--- config.mk ---
export PLATFORM = asap7
export DESIGN_NAME = mbox_mem_seq
export DESIGN_NICKNAME = d
export VERILOG_FILES = /design/src/rtl/mbox_mem_seq.sv
export SDC_FILE = /design/constraint.sdc
export NUM_CORES = 1
export LEC_CHECK = 0
export BUFFER_PORTS_ARGS = -buffer_cell BUFx2_ASAP7_75t_R
export CORE_MARGIN = 1
export CORE_UTILIZATION = 55
export CORNER = BC
export DETAILED_ROUTE_END_ITERATION = 7
export GPL_TIMING_DRIVEN = 1
export HOLD_SLACK_MARGIN = 12.0
export PLACE_DENSITY = 0.85
export SETUP_SLACK_MARGIN = 5.0
export SLEW_MARGIN = 20
export SYNTH_ARGS = -nofsm -noshare
export SYNTH_HDL_FRONTEND = slang
export SYNTH_SLANG_ARGS = --single-unit
--- constraint.sdc ---
# times in ps, capacitances in fF
create_clock -name clk -period 310 [get_ports clk]
set_clock_uncertainty 5 [all_clocks]
set_input_delay 46.5 -clock clk [delete_from_list [all_inputs] [get_ports clk]]
set_output_delay 46.5 -clock clk [all_outputs]
set_load 0.5 [all_outputs]
--- src/rtl/mbox_mem_seq.sv ---
// MBOX memory sequencer: accepts one read, write or read-pause-write request at a time
// and runs the memory handshake with programmable wait states and odd parity.
module mbox_mem_seq #(
    parameter int MEM_WORDS   = 65536,
    parameter int WAIT_CYCLES = 2
) (
    input  logic        clk,
    input  logic        resetN,
    input  logic        req,
    input  logic        read,
    input  logic        write,
    input  logic [21:0] adr,
    input  logic [35:0] wrData,
    output logic        busy,
    output logic        ack,
    output logic [35:0] rdData,
    output logic        nxmErr,
    output logic        parErr,
    input  logic        errClr,
    output logic        memEn,
    output logic        memWe,
    output logic [21:0] memAdr,
    output logic [36:0] memWrData,
    input  logic [36:0] memRdData
);

    typedef enum logic [1:0] {IDLE, RD, WR, ACK} state_t;

    localparam logic [3:0] WAIT_LD = 4'(WAIT_CYCLES);

    state_t      r_state;
    logic [3:0]  r_cnt;
    logic        r_doWrite;
    logic        r_busy;
    logic        r_ack;
    logic [35:0] r_rdData;
    logic        r_nxmErr;
    logic        r_parErr;
    logic        r_memEn;
    logic        r_memWe;
    logic [21:0] r_memAdr;
    logic [36:0] r_memWrData;

    logic w_accept;
    logic w_nxm;
    logic w_rdParOk;

    assign w_accept  = req & (read | write);
    assign w_nxm     = {10'd0, adr} >= 32'(MEM_WORDS);
    assign w_rdParOk = ^memRdData;

    // errClr is applied first so that any error set later in this block overrides it.
    always_ff @(posedge clk or negedge resetN) begin
        if (!resetN) begin
            r_state     <= IDLE;
            r_cnt       <= 4'd0;
            r_doWrite   <= 1'b0;
            r_busy      <= 1'b0;
            r_ack       <= 1'b0;
            r_rdData    <= 36'd0;
            r_nxmErr    <= 1'b0;
            r_parErr    <= 1'b0;
            r_memEn     <= 1'b0;
            r_memWe     <= 1'b0;
            r_memAdr    <= 22'd0;
            r_memWrData <= 37'd0;
        end else begin
            r_ack <= 1'b0;
            if (errClr) begin
                r_nxmErr <= 1'b0;
                r_parErr <= 1'b0;
            end
            case (r_state)
                IDLE: begin
                    if (w_accept) begin
                        r_busy    <= 1'b1;
                        r_doWrite <= write;
                        r_rdData  <= 36'd0;
                        if (write) begin
                            r_memWrData <= {~(^wrData), wrData};
                        end
                        if (w_nxm) begin
                            r_state  <= ACK;
                            r_ack    <= 1'b1;
                            r_nxmErr <= 1'b1;
                        end else begin
                            r_state  <= read ? RD : WR;
                            r_cnt    <= WAIT_LD;
                            r_memEn  <= 1'b1;
                            r_memWe  <= ~read;
                            r_memAdr <= adr;
                        end
                    end
                end
                RD: begin
                    if (r_cnt == 4'd0) begin
                        r_rdData <= memRdData[35:0];
                        if (!w_rdParOk) begin
                            r_parErr <= 1'b1;
                        end
                        if (r_doWrite) begin
                            r_state <= WR;
                            r_cnt   <= WAIT_LD;
                            r_memWe <= 1'b1;
                        end else begin
                            r_state <= ACK;
                            r_ack   <= 1'b1;
                            r_memEn <= 1'b0;
                        end
                    end else begin
                        r_cnt <= r_cnt - 4'd1;
                    end
                end
                WR: begin
                    if (r_cnt == 4'd0) begin
                        r_state <= ACK;
                        r_ack   <= 1'b1;
                        r_memEn <= 1'b0;
                        r_memWe <= 1'b0;
                    end else begin
                        r_cnt <= r_cnt - 4'd1;
                    end
                end
                ACK: begin
                    r_state <= IDLE;
                    r_busy  <= 1'b0;
                end
            endcase
        end
    end

    assign busy      = r_busy;
    assign ack       = r_ack;
    assign rdData    = r_rdData;
    assign nxmErr    = r_nxmErr;
    assign parErr    = r_parErr;
    assign memEn     = r_memEn;
    assign memWe     = r_memWe;
    assign memAdr    = r_memAdr;
    assign memWrData = r_memWrData;

endmodule

--- asap7_excerpts/config.mk ---
# Some lines of asap7/config.mk
# A value set with ?= is a default, which the design's own settings replace.
export DONT_USE_CELLS          = *x1p*_ASAP7* *xp*_ASAP7*
export DONT_USE_CELLS          += SDF* ICG*
export PLACE_DENSITY ?= 0.60
export MIN_ROUTING_LAYER       ?= M2
export MIN_CLK_ROUTING_LAYER   ?= M4
export MAX_ROUTING_LAYER       ?= M7
--- asap7_excerpts/tech.lef ---
# Some lines of asap7/lef/asap7_tech_1x_201209.lef
LAYER M2
  TYPE ROUTING ;
  DIRECTION HORIZONTAL ;
  WIDTH 0.018 ;
  PITCH 0.045 0.036 ;
END M2
LAYER M3
  TYPE ROUTING ;
  DIRECTION VERTICAL ;
  PITCH 0.036 ;
  WIDTH 0.018 ;
END M3
LAYER M4
  TYPE ROUTING ;
  DIRECTION HORIZONTAL ;
  PITCH 0.048 ;
  WIDTH 0.024 ;
END M4
LAYER M5
  TYPE ROUTING ;
  DIRECTION VERTICAL ;
  PITCH 0.048 ;
  WIDTH 0.024 ;
END M5
LAYER M6
  TYPE ROUTING ;
  DIRECTION HORIZONTAL ;
  PITCH 0.064 ;
  WIDTH 0.032 ;
END M6
LAYER M7
  TYPE ROUTING ;
  DIRECTION VERTICAL ;
  PITCH 0.064 ;
  WIDTH 0.032 ;
  TYPE ROUTING ;
  DIRECTION VERTICAL ;
END M7
# Some lines of asap7/lef/asap7sc7p5t_28_R_1x_220121a.lef
SITE asap7sc7p5t
  CLASS CORE ;
  SIZE 0.054 BY 0.270 ;
END asap7sc7p5t
--- asap7_excerpts/setRC.tcl ---
# Some lines of asap7/setRC.tcl
# kohm/um and fF/um, for estimates until the routed wires are extracted.
set_layer_rc -layer M2 -resistance 4.62311E-02 -capacitance 1.84542E-01
set_layer_rc -layer M3 -resistance 3.63251E-02 -capacitance 1.53955E-01
set_layer_rc -layer M4 -resistance 2.03083E-02 -capacitance 1.89434E-01
set_layer_rc -layer M5 -resistance 1.93005E-02 -capacitance 1.71593E-01
set_layer_rc -layer M6 -resistance 1.18619E-02 -capacitance 1.76146E-01
set_layer_rc -layer M7 -resistance 1.25311E-02 -capacitance 1.47030E-01
set_wire_rc -signal -resistance 3.23151E-02 -capacitance 1.73323E-01
set_wire_rc -clock -resistance 5.13971E-02 -capacitance 1.44549E-01
--- asap7_excerpts/cells.lib ---
/* An excerpt, not the whole library; the values are those that the flow read. It holds, for a
   selection of cell families, the type with the most instances after synthesis of run 1. It also
   covers part of the worst setup path after layout of run 1. Delay tables are given for some arcs
   of that path, cut to the rows and columns near its slews and loads. Of an arc's conditions, only
   those that set its delay on the path are kept. Further tables are examples, with their first few
   index points only. Units and nominal conditions, the same in each file, are given once. Other
   cells, attributes and tables are omitted. */
/* asap7/lib/NLDM/asap7sc7p5t_AO_RVT_FF_nldm_211120.lib.gz */
library (asap7sc7p5t_AO_RVT_FF_nldm_211120) {
  delay_model : table_lookup;
  capacitive_load_unit (1,ff);
  leakage_power_unit : "1pW";
  time_unit : "1ps";
  voltage_unit : "1V";
  nom_temperature : 0;
  nom_voltage : 0.77;
  operating_conditions (PVT_0P77V_0C) {
    process : 1;
    temperature : 0;
    voltage : 0.77;
  }
  lu_table_template (delay_template_7x7_x1) {
    variable_1 : input_net_transition;
    variable_2 : total_output_net_capacitance;
  }
  power_lut_template (power_template_7x7_x1) {
    variable_1 : input_transition_time;
    variable_2 : total_output_net_capacitance;
  }
  cell (AO21x1_ASAP7_75t_R) {
    area : 0.08748;
    leakage_power () {
      value : 82.0151;
    }
    pin (Y) {
      direction : output;
      function : "(A1 * A2) + (B)";
      internal_power () {
        related_pin : "B";
        when : "(!A1 * !A2)";
        rise_power (power_template_7x7_x1) {
          index_1 ("5, 10");
          index_2 ("0.72, 1.44");
          values ( \
            "0.124563, 0.130423", \
            "0.118582, 0.123404" \
          );
        }
      }
    }
    pin (A1) {
      direction : input;
      capacitance : 0.620008;
    }
    pin (A2) {
      direction : input;
      capacitance : 0.634173;
    }
    pin (B) {
      direction : input;
      capacitance : 0.634463;
    }
  }
  cell (AO221x1_ASAP7_75t_R) {
    area : 0.1458;
    pin (Y) {
      direction : output;
      function : "(A1 * A2) + (B1 * B2) + (C)";
      timing () {
        related_pin : "B1";
        timing_sense : positive_unate;
        timing_type : combinational;
        when : "(A1 * !A2 * B2 * !C)";
        cell_fall (delay_template_7x7_x1) {
          index_1 ("40, 80, 160");
          index_2 ("1.44, 2.88");
          values ( \
            "30.0588, 34.447", \
            "36.3988, 40.7846", \
            "45.2778, 49.8501" \
          );
        }
      }
    }
    pin (A1) {
      direction : input;
      capacitance : 0.524398;
    }
    pin (A2) {
      direction : input;
      capacitance : 0.490212;
    }
    pin (B1) {
      direction : input;
      capacitance : 0.570435;
    }
    pin (B2) {
      direction : input;
      capacitance : 0.537586;
    }
    pin (C) {
      direction : input;
      capacitance : 0.534412;
    }
  }
}
/* asap7/lib/NLDM/asap7sc7p5t_INVBUF_RVT_FF_nldm_220122.lib.gz */
library (asap7sc7p5t_INVBUF_RVT_FF_nldm_211120) {
  lu_table_template (delay_template_7x7_x1) {
    variable_1 : input_net_transition;
    variable_2 : total_output_net_capacitance;
  }
  cell (INVx1_ASAP7_75t_R) {
    area : 0.04374;
    leakage_power () {
      value : 32.6162;
    }
    pin (Y) {
      direction : output;
      function : "!A";
    }
    pin (A) {
      direction : input;
      capacitance : 0.683716;
    }
  }
  cell (INVx2_ASAP7_75t_R) {
    area : 0.05832;
    pin (Y) {
      direction : output;
      function : "!A";
      timing () {
        related_pin : "A";
        timing_sense : negative_unate;
        timing_type : combinational;
        cell_fall (delay_template_7x7_x1) {
          index_1 ("40, 80");
          index_2 ("5.76, 11.52, 23.04");
          values ( \
            "18.3764, 26.9845, 40.8532", \
            "23.5895, 35.3561, 52.8341" \
          );
        }
      }
    }
    pin (A) {
      direction : input;
      capacitance : 1.32045;
    }
  }
}
/* asap7/lib/NLDM/asap7sc7p5t_OA_RVT_FF_nldm_211120.lib.gz */
library (asap7sc7p5t_OA_RVT_FF_nldm_211120) {
  lu_table_template (delay_template_7x7_x1) {
    variable_1 : input_net_transition;
    variable_2 : total_output_net_capacitance;
  }
  cell (OAI21x1_ASAP7_75t_R) {
    area : 0.11664;
    pin (Y) {
      direction : output;
      function : "(!A1 * !A2) + (!B)";
      timing () {
        related_pin : "B";
        timing_sense : negative_unate;
        timing_type : combinational;
        when : "(!A1 * A2)";
        cell_rise (delay_template_7x7_x1) {
          index_1 ("10, 20");
          index_2 ("0.72, 1.44");
          values ( \
            "5.77036, 7.0775", \
            "7.50921, 9.28714" \
          );
        }
      }
    }
    pin (A1) {
      direction : input;
      capacitance : 1.23921;
    }
    pin (A2) {
      direction : input;
      capacitance : 1.07892;
    }
    pin (B) {
      direction : input;
      capacitance : 1.37889;
    }
  }
}
/* asap7/lib/NLDM/asap7sc7p5t_SIMPLE_RVT_FF_nldm_211120.lib.gz */
library (asap7sc7p5t_SIMPLE_RVT_FF_nldm_250407) {
  lu_table_template (delay_template_7x7) {
    variable_1 : input_net_transition;
    variable_2 : total_output_net_capacitance;
  }
  cell (AND3x2_ASAP7_75t_R) {
    area : 0.10206;
    pin (Y) {
      direction : output;
      function : "(A * B * C)";
      timing () {
        related_pin : "A";
        timing_sense : positive_unate;
        timing_type : combinational;
        cell_rise (delay_template_7x7) {
          index_1 ("80, 160");
          index_2 ("5.76, 11.52, 23.04");
          values ( \
            "42.3086, 50.8737, 66.7762", \
            "51.075, 59.6349, 75.3844" \
          );
        }
      }
    }
    pin (A) {
      direction : input;
      capacitance : 0.654126;
    }
    pin (B) {
      direction : input;
      capacitance : 0.612335;
    }
    pin (C) {
      direction : input;
      capacitance : 0.645518;
    }
  }
  cell (NOR2x1_ASAP7_75t_R) {
    area : 0.08748;
    cell_leakage_power : 45.8729;
    leakage_power () {
      value : 45.8729;
    }
    pin (Y) {
      direction : output;
      function : "(!A * !B)";
    }
    pin (A) {
      direction : input;
      capacitance : 1.08944;
    }
    pin (B) {
      direction : input;
      capacitance : 1.10419;
    }
  }
}
/* asap7/lib/NLDM/asap7sc7p5t_SEQ_RVT_FF_nldm_220123.lib */
library (asap7sc7p5t_SEQ_RVT_FF_nldm_220123) {
  lu_table_template (delay_template_7x7) {
    variable_1 : input_net_transition;
    variable_2 : total_output_net_capacitance;
  }
  power_lut_template (passive_power_template_7x1) {
    variable_1 : input_transition_time;
  }
  cell (DFFASRHQNx1_ASAP7_75t_R) {
    area : 0.37908;
    leakage_power () {
      value : 190.671;
    }
    pin (QN) {
      direction : output;
      function : "IQN";
      timing () {
        related_pin : "CLK";
        timing_sense : non_unate;
        timing_type : rising_edge;
        cell_rise (delay_template_7x7) {
          index_1 ("20, 40");
          index_2 ("5.76, 11.52, 23.04, 46.08");
          values ( \
            "60.2201, 76.7139, 107.432, 168.159", \
            "64.1477, 80.6348, 111.372, 172.001" \
          );
        }
      }
    }
    pin (CLK) {
      direction : input;
      capacitance : 0.503152;
      internal_power () {
        when : "(!D * !RESETN * !SETN * !QN)";
        rise_power (passive_power_template_7x1) {
          index_1 ("5, 10");
          values ( \
            "0.3345, 0.32966" \
          );
        }
      }
    }
    pin (D) {
      direction : input;
      capacitance : 0.623429;
    }
    pin (RESETN) {
      direction : input;
      capacitance : 0.802909;
    }
    pin (SETN) {
      direction : input;
      capacitance : 1.16446;
    }
    ff (IQN,IQNN) {
      clear : "!SETN";
      clocked_on : "CLK";
      next_state : "!D";
      preset : "!RESETN";
    }
  }
}
Cells and area after synthesis of run 1, for the excerpt's cell types
- instances and area (cell type ; count ; total area (um^2)):
    DFFASRHQNx1 ; 108 ; 40.941
    INVx1 ; 107 ; 4.680
    AO21x1 ; 67 ; 5.861
    NOR2x1 ; 47 ; 4.112
    OAI21x1 ; 3 ; 0.350
    AO221x1 ; 2 ; 0.292
    AND3x2 ; 2 ; 0.204
    INVx2 ; 2 ; 0.117
    types not in the excerpt (24) ; 217 ; 26.404
    total ; 555 ; 82.960

Worst setup path after layout of run 1, arc by arc
Extracted parasitics: loads include the wires, and delays are computed at the effective capacitance, not at the whole load.
- kind: register to register
- launch clock arrival: 49.2 ps
- arcs (cell type ; arc ; edge in and out ; wire delay to the input (ps) ; slew at the input (ps) ; fanout ; load capacitance (fF) ; cell delay (ps)):
    DFFASRHQNx1 ; CLK->QN ; rise->rise ; 0.0 ; 22.3 ; 16 ; 13.67 ; 82.3
    AND3x2 ; A->Y ; rise->rise ; 1.6 ; 92.2 ; 23 ; 19.44 ; 62.1
    INVx2 ; A->Y ; rise->fall ; 2.5 ; 67.9 ; 19 ; 15.51 ; 37.5
    AO221x1 ; B1->Y ; fall->fall ; 3.1 ; 55.5 ; 1 ; 1.54 ; 32.8
    OAI21x1 ; B->Y ; fall->rise ; 0.1 ; 13.8 ; 1 ; 0.65 ; 6.3
- arrival time: 277.7 ps
- required time: 342.0 ps
- path slack: 64.3 ps

==> results.md, run 1 <==
- The number of nets in the layout is about 1000.
- The maximum vdd ir drop is 5.66 mV.
- Global routing finished with a remaining overflow of 0.
- The share of power burned in combinational logic is between 40 and 50%.
- The depth of the CTS H-tree is 3.
- The kind of path behind the tightest hold check is in -> reg.
- The vertical die dimension is between 10 and 15 um.
- The detailed-routing iteration count for the pre-antenna-repair pass is 6.
- Per report_power, the sequential group accounts for 38.1% of the total.
- The count of pins over their slew limit is 0.
- The kind of launch point of the worst setup path is a flip-flop.
- The later pin in the worst-skew pair is clocked with a latency of 49 ps.
- The total die area is 204 um2.
- In this run the most critical hold path is launched from memRdData[31].
- Summing every instance area after synthesis gives a little over 80 um2.
- The count of unresolved DRC violations after routing is 0.
- In this run the core area contains 45 standard-cell rows.
- The count of cells along the worst hold path is 3.
- The number of global-route vias before repair is just over 6000.
- After floorplanning, the core was sized to cover 148 um2.
- The DRC marker count from the first detailed-route iteration is around 180.
- The critical path capture point type is a flip-flop.
- The worst endpoint data arrival time is 278 ps.
- Leaving out fill and tap cells, the most frequent cell in the layout is BUFx2.
- In the detailed route, the total length drawn on M3 is 928 um.
- The final antenna diode count is 0.
- Setup repair after global routing left no endpoint under its margin.
- The capture point of the worst reg-to-reg path is memWe.
- For the worst flop-to-flop path, the logic depth is 4.
- From left edge to right edge, the die measures 14.3 um.
- The CTS tree is done.
- The maximum fanout along the worst path is 23.
- Detailed routing placed a total of around 250 um of wire on M4.
- The post-DP HPWL is 1.37 mm.
- The per-cell routed wire length is roughly 1.8 um.
- The path with the worst hold slack has its endpoint at rdData[31].
- The transition time of the tightest slew-check pin is 145 ps.
- Overall power consumption after layout is estimated at 2.20 mW.
- The total number of vias is 6312.
- At the worst endpoint, the required time is between 300 and 400 ps.
- In this run the post-CTS setup repair buffer count came out at 0.
- For this design the top-level I/O count stands at about 200.
- In the routed layout, each cell is associated on average with a via count of 6.18.
- The number of unique standard cell types used by synthesis is 32.
- The final cycle utilization of the critical path is 79.3%.
- After synthesis the netlist holds a flip-flop and latch count of 108.
- The proportion of register bits with asynchronous set or reset after synthesis is 100%.
- In this run the register-to-register setup slack is 64 ps.
- After detailed routing, the total wire length is 1.86 mm.
- The maximum frequency from static timing analysis is 4070 MHz.
- The worst path in the final design needs a cycle of 246 ps, including I/O delays and setup.
- The share of the Yosys chip area taken by registers is between 40% and 50%.
- For this run, the leading register cell type out of synthesis is DFFASRHQNx1.
- The post-route setup TNS is 0 ps.
- Headroom to the max-slew limit came out at 54.8%.
- In this run, CTS created clock tree buffers numbering 9.
- The M2 wire length is 579 um.
- The clock root buffer master is BUFx4.
- Entering global routing, the biggest net connects 44 pins.
- In this run the deepest clock path goes through 2 buffers.
- The count of nets left with antenna violations once routing finished came out at 0.
- Global routing used between 10% and 20% of the available tracks across all layers.
- In this run, the clock network consumes 12.8% of the power.
- The max-capacitance violation count is 0.
- In this run the critical register-to-register path is launched from r_state[1].
- Setup violations remaining at the end of the flow were counted as 0.
- The share of final-layout standard cells stronger than drive strength 1 is between 40% and 50%.
- Routability-driven placement finished with a final weighted congestion of approximately 0.6.
- The clock transition time at the flip-flop clock pins of the worst setup and hold paths is 22 ps.
- The global-route wire length before repair is 2.93 mm.
- The areal power density over the cells is 20100 nW/um2.
- The yosys synthesis warning count is 1.
- Synthesis produced a netlist whose cell count is between 500 and 600.
- Net switching is 36.1% of the power.
- The internal portion of the total power is 1.41 mW.
- Buffers placed on the I/O ports in this run total 201.
- The total leakage power is 56.2 nW.
- In this run the power spent charging and discharging nets is 0.794 mW.
- The setup path with the least slack is of type reg -> reg.
- The synthesis-to-layout area growth is 32.1%.
- The number of endpoints with negative hold slack in the final report is 0.
- The initial core utilization is a little under three fifths.
- The top cell types in the final layout, fill and taps aside, are BUFx2 (273), DFFASRHQNx1 (108), TIEHIx1 (108).
- The number of sinks on the clock net is between 100 and 150.
- At the end of the flow the core is filled with cells to 73.9%.
- The mean area per synthesized cell is 0.149 um2.
- The flow ran to the end, and the final reports show no timing, DRC or antenna violations.
-- cell families (layout without fill, tap and decap cells) --
group / after synthesis / in the layout / synth area share, %
simple gates: 124 / 124 / 13.5
flops: 108 / 108 / 49.3
xor+xnor: 71 / 71 / 14.3
compound gates: 117 / 117 / 13.5
buf+inv: 134 / 404 / 9.28
other cells: 1 / 108 / 0.0527
-- stage by stage --
step                worst slack, ps  instance area, um2  hold WS (ps)  std cells
finish                         64.3                 110          14.8       1022
global route                   59.2                 110          12.1       1022
CTS                            68.9                 108          12.1       1000
detailed placement             56.0                 103          33.2        935
global placement               59.2                 103          33.7        935
floorplan                       111                87.6          24.6        662
-- power groups by stage --
stage | clock [mW] | combinational, mW | sequential (mW)
after floorplan | 0 | 0.805 | 0.822
after global placement | 0 | 1.04 | 0.847
after detailed placement | 0 | 1.06 | 0.850
after CTS | 0.284 | 1.07 | 0.837
after global routing | 0.299 | 1.13 | 0.849
final | 0.282 | 1.08 | 0.838
-- timing repair --
action,in CTS,in global routing
hold buffers,49,22
resized for setup,0,0
endpoints found under the hold margin,50,23
-- cell type report --
type | instances | area, um2
Clock buffer | 11 | 1.22
Clock inverter | 5 | 0.408
Fill cell | 680 | 38.7
Inverter | 109 | 4.80
Multi-Input combinational cell | 312 | 34.3
Sequential cell | 108 | 40.9
Tap cell | 90 | 2.62
Tie cell | 108 | 4.72
Timing Repair Buffer | 279 | 20.6
-- flip-flops by register name, summed over array words and instances, names as in the netlist --
register and flops:
r_state 2, memEn 1, busy 1, rdData 36, memAdr 22, nxmErr 1, memWe 1, parErr 1
r_cnt 4, memWrData 37, ack 1, r_doWrite 1
-- worst max-delay path, cell delays in order, from the launching register on --
cell	delay, ps
DFFASRHQNx1	82
AND3x2	62
INVx2	38
AO221x1	33
OAI21x1	6
-- synthesized netlist by cell type, drive strengths merged (3+ instances only) --
| library cell | number | share of area [%] |
|---|---|---|
| OA21 | 7 | 0.86 |
| AO21 | 98 | 11 |
| BUF | 25 | 3.5 |
| XNOR2 | 62 | 12 |
| DFFASRHQN | 108 | 49 |
| OR3 | 6 | 0.63 |
| AO32 | 4 | 0.58 |
| INV | 109 | 5.8 |
| NAND2 | 7 | 0.74 |
| OAI21 | 3 | 0.42 |
| AND3 | 41 | 4.6 |
| AND2 | 20 | 2.2 |
| NOR2 | 47 | 5.0 |
| XOR2 | 9 | 1.8 |
-- per-layer routing --
layer  GRT usage [%]  share of wire [%]  up-vias
M5              5.06                5.8        0
M2              23.2                 31     3289
M3              22.1                 50      600
M7                 0                  0        -
M1                 -                  -     2295
M4              4.02                 13      128
M6                 0                  0        0
-- worst max-delay path by stage --
stage                from         end  cells past startpoint
3_5_place_dp      adr[17]       memWe                      7
3_3_place_gp      adr[17]       memWe                      7
4_1_cts        r_state[1]       memWe                      4
5_1_grt        r_state[1]       memWe                      4
6_report       r_state[1]       memWe                      4
2_1_floorplan    r_cnt[0]  rdData[10]                      7
Power figures use the tool's default switching activity.
==> run 2: changes to the inputs <==
CORE_UTILIZATION = 48   (was 55)
PLACE_DENSITY = 0.79   (was 0.85)
clock period = 210 ps   (was 310 ps; I/O delays follow)
==> results.md, run 2 (synthesis results as in run 1) <==
- The vertical die dimension is 15.1 um.
- Setup violations remaining at the end of the flow were counted as 0.
- The hold buffer count at cts is 189.
- The clock drives 108 sinks.
- The tree is rooted in a BUFx4.
- The count of standard-cell rows is between 40 and 50.
- The final cycle utilization of the critical path is a little over nine tenths.
- The total power of the final layout is between 3 and 4 mW.
- The CTS buffer count is 9.
- The number of buffers inserted to repair setup after CTS is 0.
- The worst path in the final design needs a cycle of between 200 and 250 ps, including I/O delays and setup.
- The maximum frequency from static timing analysis is 4990 MHz.
- The worst setup path is captured at a flip-flop.
- The number of endpoints with negative hold slack in the final report is 0.
- The detailed-routing iteration count for the pre-antenna-repair pass is 4.
- Cells fill 70.9% of the core in the end.
- The total die area is 229 um2.
- The clock reaches the later pin of the worst-skew pair after between 40 and 50 ps.
- The number of placed instances, taps included, is 954.
- In this run the cell area measured after placement is between 100 and 150 um2.
- The maximum fanout along the worst path is 28.
- The detail route stage leaves a number of antenna-violating nets equal to 0.
- The final wirelength is 2.10 mm.
- The global-route usage over all layers is 11.3%.
- The synthesis-to-layout area growth is 44.8%.
- For this design the static power due to leakage is 63.2 nW.
- The final cell area excluding filler cells is 120 um2.
- The post-detailed-route via-to-cell ratio is roughly 6.
- The worst setup path category is reg -> reg.
- The worst hold slack after final layout is 14.3 ps.
- In this run the worst hold path is classified as in -> reg.
- Leaving out fill and tap cells, the most frequent cells in the layout are BUFx2 (394), DFFASRHQNx1 (108), TIEHIx1 (108).
- The die boundary width is 15.1 um.
- Input and output buffers added on the ports amount to 201.
- Clock-pin slew was measured on the worst setup and hold paths at 22 ps.
- At the worst endpoint, the required time is about 240 ps.
- The post-route setup TNS is 0 ps.
- The most common cell after layout, fill and taps aside is BUFx2.
- The final antenna diode count is 0.
- The depth of the CTS H-tree is 3.
- In the final layout, the share of cells above drive strength 1 is 50.0%.
- At the end of routability-driven placement, the weighted congestion stood at 0.575.
- In this run, the number of DRC markers left after iteration 0 of detailed routing was approximately 160.
- The worst setup path is launched from a flip-flop.
- The maximum number of buffers from clock root to sink is 2.
- The total number of vias is roughly 7000.
- Gates resized during post-CTS repair numbered 0.
- The final layout contains 1162 nets.
- The tool flagged a number of max-cap violations equal to 0.
- Setup repair after global routing left no endpoint under its margin.
- TritonCTS built the clock tree.
- At the pin with the least slew margin, the transition time is 74.8 ps.
- The number of flip-flops in the largest register is 37.
- The flow ran to the end, and the final reports show no timing, DRC or antenna violations.
- The number of global-route vias before repair is 6800.
- The maximum vdd ir drop is 9.77 mV.
- The worst endpoint data arrival time is 231 ps.
- Global routing finished with a remaining overflow of 0.
- The first global-routing pass estimated 3.32 mm of wire.
- The initial utilization of the core area, before any placement, comes to 49.0%.
- In this run the tightest slew margin relative to its limit is 76.6%.
- The maximum number of pins on one net before global-route repair is 38.
- The finished layout holds 1161 standard cells, fillers aside.
- The total core area is 169 um2.
- 202 I/O pins were placed.
- Power spread over the standard cell area amounts to 28300 nW/um2.
- The post-DP HPWL is approximately 1.4 mm.
- The worst-case setup slack after placement is 10.0 ps.
- The per-cell routed wire length is 1.81 um.
- The worst-case setup margin in the final layout is 9.59 ps.
- After detailed routing, the number of remaining DRC violations is 0.
- The count of pins over their slew limit came to 0.
[run 2: final timing paths]
path,from,endpoint,slack (ps),cells after the start
setup / recovery,r_cnt[2],rdData[7],10,6
hold / removal,wrData[11],memWrData[11],14,4
hold reg to reg,memWe,memWe,35,1
setup reg to reg,r_cnt[2],rdData[7],10,6
min in group asynchronous,resetN,rdData[27],20,4
max in group asynchronous,resetN,memWrData[34],148,4
[run 2: layout make-up]
type / instances / area, um2
timing repair buffer: 413 / 30.9
sequential: 108 / 40.9
fill: 772 / 49.3
clock buffer: 12 / 1.40
inverter: 109 / 4.80
tie: 108 / 4.72
tap: 96 / 2.80
clock inverter: 3 / 0.248
multi-input combinational: 312 / 34.3
[run 2: critical path: stages (launching register included)]
cell and delay (ps):
DFFASRHQNx1 49, AND3x4 25, AND3x2 26, OA21x2 20
BUFx6f 19, AND3x1 22, AO21x1 13
[run 2: power by group]
| part | switching, mW | internal, mW |
|---|---|---|
| Clock | 0.252 | 0.171 |
| Sequential | 0.167 | 1.05 |
| Combinational | 0.786 | 0.982 |
| Total | 1.20 | 2.20 |
[run 2: per-layer routing]
metal	GRT usage (%)	wire length [um]	up-vias	share of wire, %
M4	3.76	281	124	13
M2	23.5	636	3689	30
M5	3.86	109	0	5.2
M3	23.9	1070	600	51
M7	0	0	-	0
M1	-	-	2557	-
M6	0	0	0	0
==> run 3: changes to the inputs <==
CORE_UTILIZATION = 53   (was 48)
PLACE_DENSITY = 0.82   (was 0.79)
clock period = 213 ps   (was 210 ps; I/O delays follow)
==> results.md, run 3 (synthesis results as in run 1) <==
- The depth of the CTS H-tree is 3.
- The maximum fanout along the worst path is 28.
- Data on the critical path arrives at its endpoint at 241 ps.
- After global routing the overflow that remains totals 0.
- Across all layers, the routed design uses 7086 vias.
- The total I/O pin count is 202.
- The routed design has 2.14 mm of wire.
- Dividing the detail-routed wire length by the instance count gives around 1.8 um.
- The count of unresolved DRC violations after routing is 0.
- The worst path required time is 246 ps.
- The maximum vdd ir drop is 8.69 mV.
- The setup path with the least slack is of type reg -> reg.
- The run finished with clean final reports.
- The capture point of the worst reg-to-reg path is rdData[23].
- The share of the core filled with cells in the final layout is 78.5%.
- The global-route usage over all layers is 12.3%.
- TritonCTS built the clock tree.
- In this run the deepest clock path goes through 2 buffers.
- The top cell types in the final layout, fill and taps aside, are BUFx2 (411), DFFASRHQNx1 (108), TIEHIx1 (108).
- The die boundary width is 14.5 um.
- The worst hold slack after final layout is 13.7 ps.
- The count of input and output buffers is roughly 200.
- The maximum number of pins on one net before global-route repair is 37.
- The clock transition time at the flip-flop clock pins of the worst setup and hold paths is 24 ps.
- The clock root buffer master is BUFx4.
- The worst max-slew margin expressed relative to the limit is 77.5%.
- The critical path capture point type is a flip-flop.
- For this design, the sink count on the clock tree is 108.
- The placer congestion estimate is 0.570.
- The most common cell after layout, fill and taps aside is BUFx2.
- The register with the most flip-flops in the layout has 37 of them.
- In this run the power spent charging and discharging nets is 1.23 mW.
- The floorplan step set the die height to 14.5 um.
- The final antenna-violating net count is 0.
- The post-route setup TNS is 0 ps.
- Traced cell by cell, the critical path runs through AND3x4 > AND3x2 > OA21x2 > BUFx6f > AND3x1 > AO21x2.
- For this design the ratio of total power to cell area is 28300 nW/um2.
- The post-detailed-route via-to-cell ratio is 6.03.
- The number of cells on the worst reg-to-reg path is 6.
- The clock network burns about an eighth of the power.
- Static timing analysis puts the maximum clock frequency at 4800 MHz.
- From synthesis to final layout, the design area changed by 46.6%.
- Overall power consumption after layout is estimated at 3.44 mW.
- The highest cell delay on the worst timing path is between 50 and 60 ps.
- The first global-routing pass estimated 3.31 mm of wire.
- The number of filler instances in the final layout is 648.
- The CTS buffer count is 9.
- The slowest stage of the critical path belongs to the cell DFFASRHQNx1.
- In this run the critical register-to-register path is launched from r_cnt[1].
- At the pin with the least slew margin, the transition time is 71.9 ps.
- The sequential share of power is around a third.
- For flop-to-flop paths, the worst setup slack is approximately 4.7 ps.
- The post-DP HPWL is 1.36 mm.
- The final cycle utilization of the critical path is 97.8%.
- The total leakage power is 64.0 nW.
- The kind of launch point of the worst setup path is a flip-flop.
- The worst hold path terminates at memWe.
- The kind of path behind the tightest hold check is in -> reg.
- The core region is 155 um2.
- After the last flow step, the layout net total stands at between 1000 and 1500.
- Cell internal power was estimated by the tool at 2.20 mW.
- Setup violations remaining at the end of the flow were counted as 0.
- The switching share of power is between 30 and 40%.
- The count of standard-cell rows is 46.
- The DRC marker count from the first detailed-route iteration is 149.
- In this run, post-CTS repair resized a total of 0 instances.
- The detailed-routing iteration count for the pre-antenna-repair pass is 4.
- The total die area is 211 um2.
- In this run, the combinational gates consume between 50% and 60% of the power.
- In the final layout, the share of cells above drive strength 1 is 50.9%.
- The number of global-route vias before repair is 6832.
- The initial core utilization is 53.5%.
- The count of pins over their slew limit is 0.
- The number of endpoints with negative hold slack in the final report is 0.
- In this run the most critical hold path is launched from read.
- Setup repair after global routing left no endpoint under its margin.
- After layout, the minimum clock period comes to 208 ps.
- The count of cells along the worst hold path is 4.
- The tool flagged a number of max-cap violations equal to 0.
- The final antenna diode count is 0.
- The later pin in the worst-skew pair is clocked with a latency of 50 ps.
==> run 3: area by class of cell <==
| cell class | instances | area [um2] | area share, % |
|---|---|---|---|
| clock buffer | 11 | 1.22 | 1.01 |
| clock inverter | 5 | 0.729 | 0.599 |
| inverter | 109 | 4.80 | 3.94 |
| multi-input combinational | 312 | 34.3 | 28.2 |
| sequential | 108 | 40.9 | 33.7 |
| tap | 92 | 2.68 | 2.21 |
| tie | 108 | 4.72 | 3.88 |
| timing repair buffer | 431 | 32.3 | 26.5 |
==> run 3: how the worst max path moves through the flow <==
stage | startpoint | to
floorplan | r_cnt[0] | rdData[10]
global placement | memRdData[4] | parErr
detailed placement | wrData[17] | memWrData[36]
CTS | r_state[1] | memWrData[14]
global route | r_cnt[1] | rdData[23]
finish | r_cnt[1] | rdData[23]
==> run 3: worst max-delay path: cells and delay by family (launching register included) <==
| kind | cells | cell delay, ps |
|---|---|---|
| AO/OA/AOI/OAI | 2 | 33 |
| flip-flops | 1 | 53 |
| AND/OR/NAND/NOR | 3 | 75 |
| buffers and inverters | 1 | 18 |
==> run 3: stage by stage <==
stage	cells	worst slack, ps	cell area [um2]
floorplan	662	14.3	87.6
global placement	949	13.4	104
detailed placement	949	11.1	104
CTS	1159	9.08	120
global route	1176	7.26	122
finish	1176	4.71	122
==> run 3: timing repair <==
action / in CTS / in global routing
endpoints found under the setup margin: 0 / 9
hold buffers: 194 / 15
hold endpoints to repair: 113 / 13
setup buffers: 0 / 2
==> run 3: per-layer routing <==
metal  share of wire (%)  track usage, %  wire length (um)  vias up
M1                     -               -                 -     2600
M2                    30            25.1               639     3715
M3                    51            26.5              1100      628
M4                    13            4.38               278      137
M5                   5.5            4.25               117        4
M6                 0.047               0                 1        2
M7                     0               0                 0        -
==> run 3: power by group through the flow <==
stage / combinational, mW / sequential, mW / clock, mW
3_5_place_dp: 1.59 / 1.22 / 0
4_1_cts: 1.75 / 1.20 / 0.436
6_report: 1.80 / 1.20 / 0.435
5_1_grt: 1.88 / 1.21 / 0.456
2_1_floorplan: 1.17 / 1.20 / 0
3_3_place_gp: 1.57 / 1.22 / 0
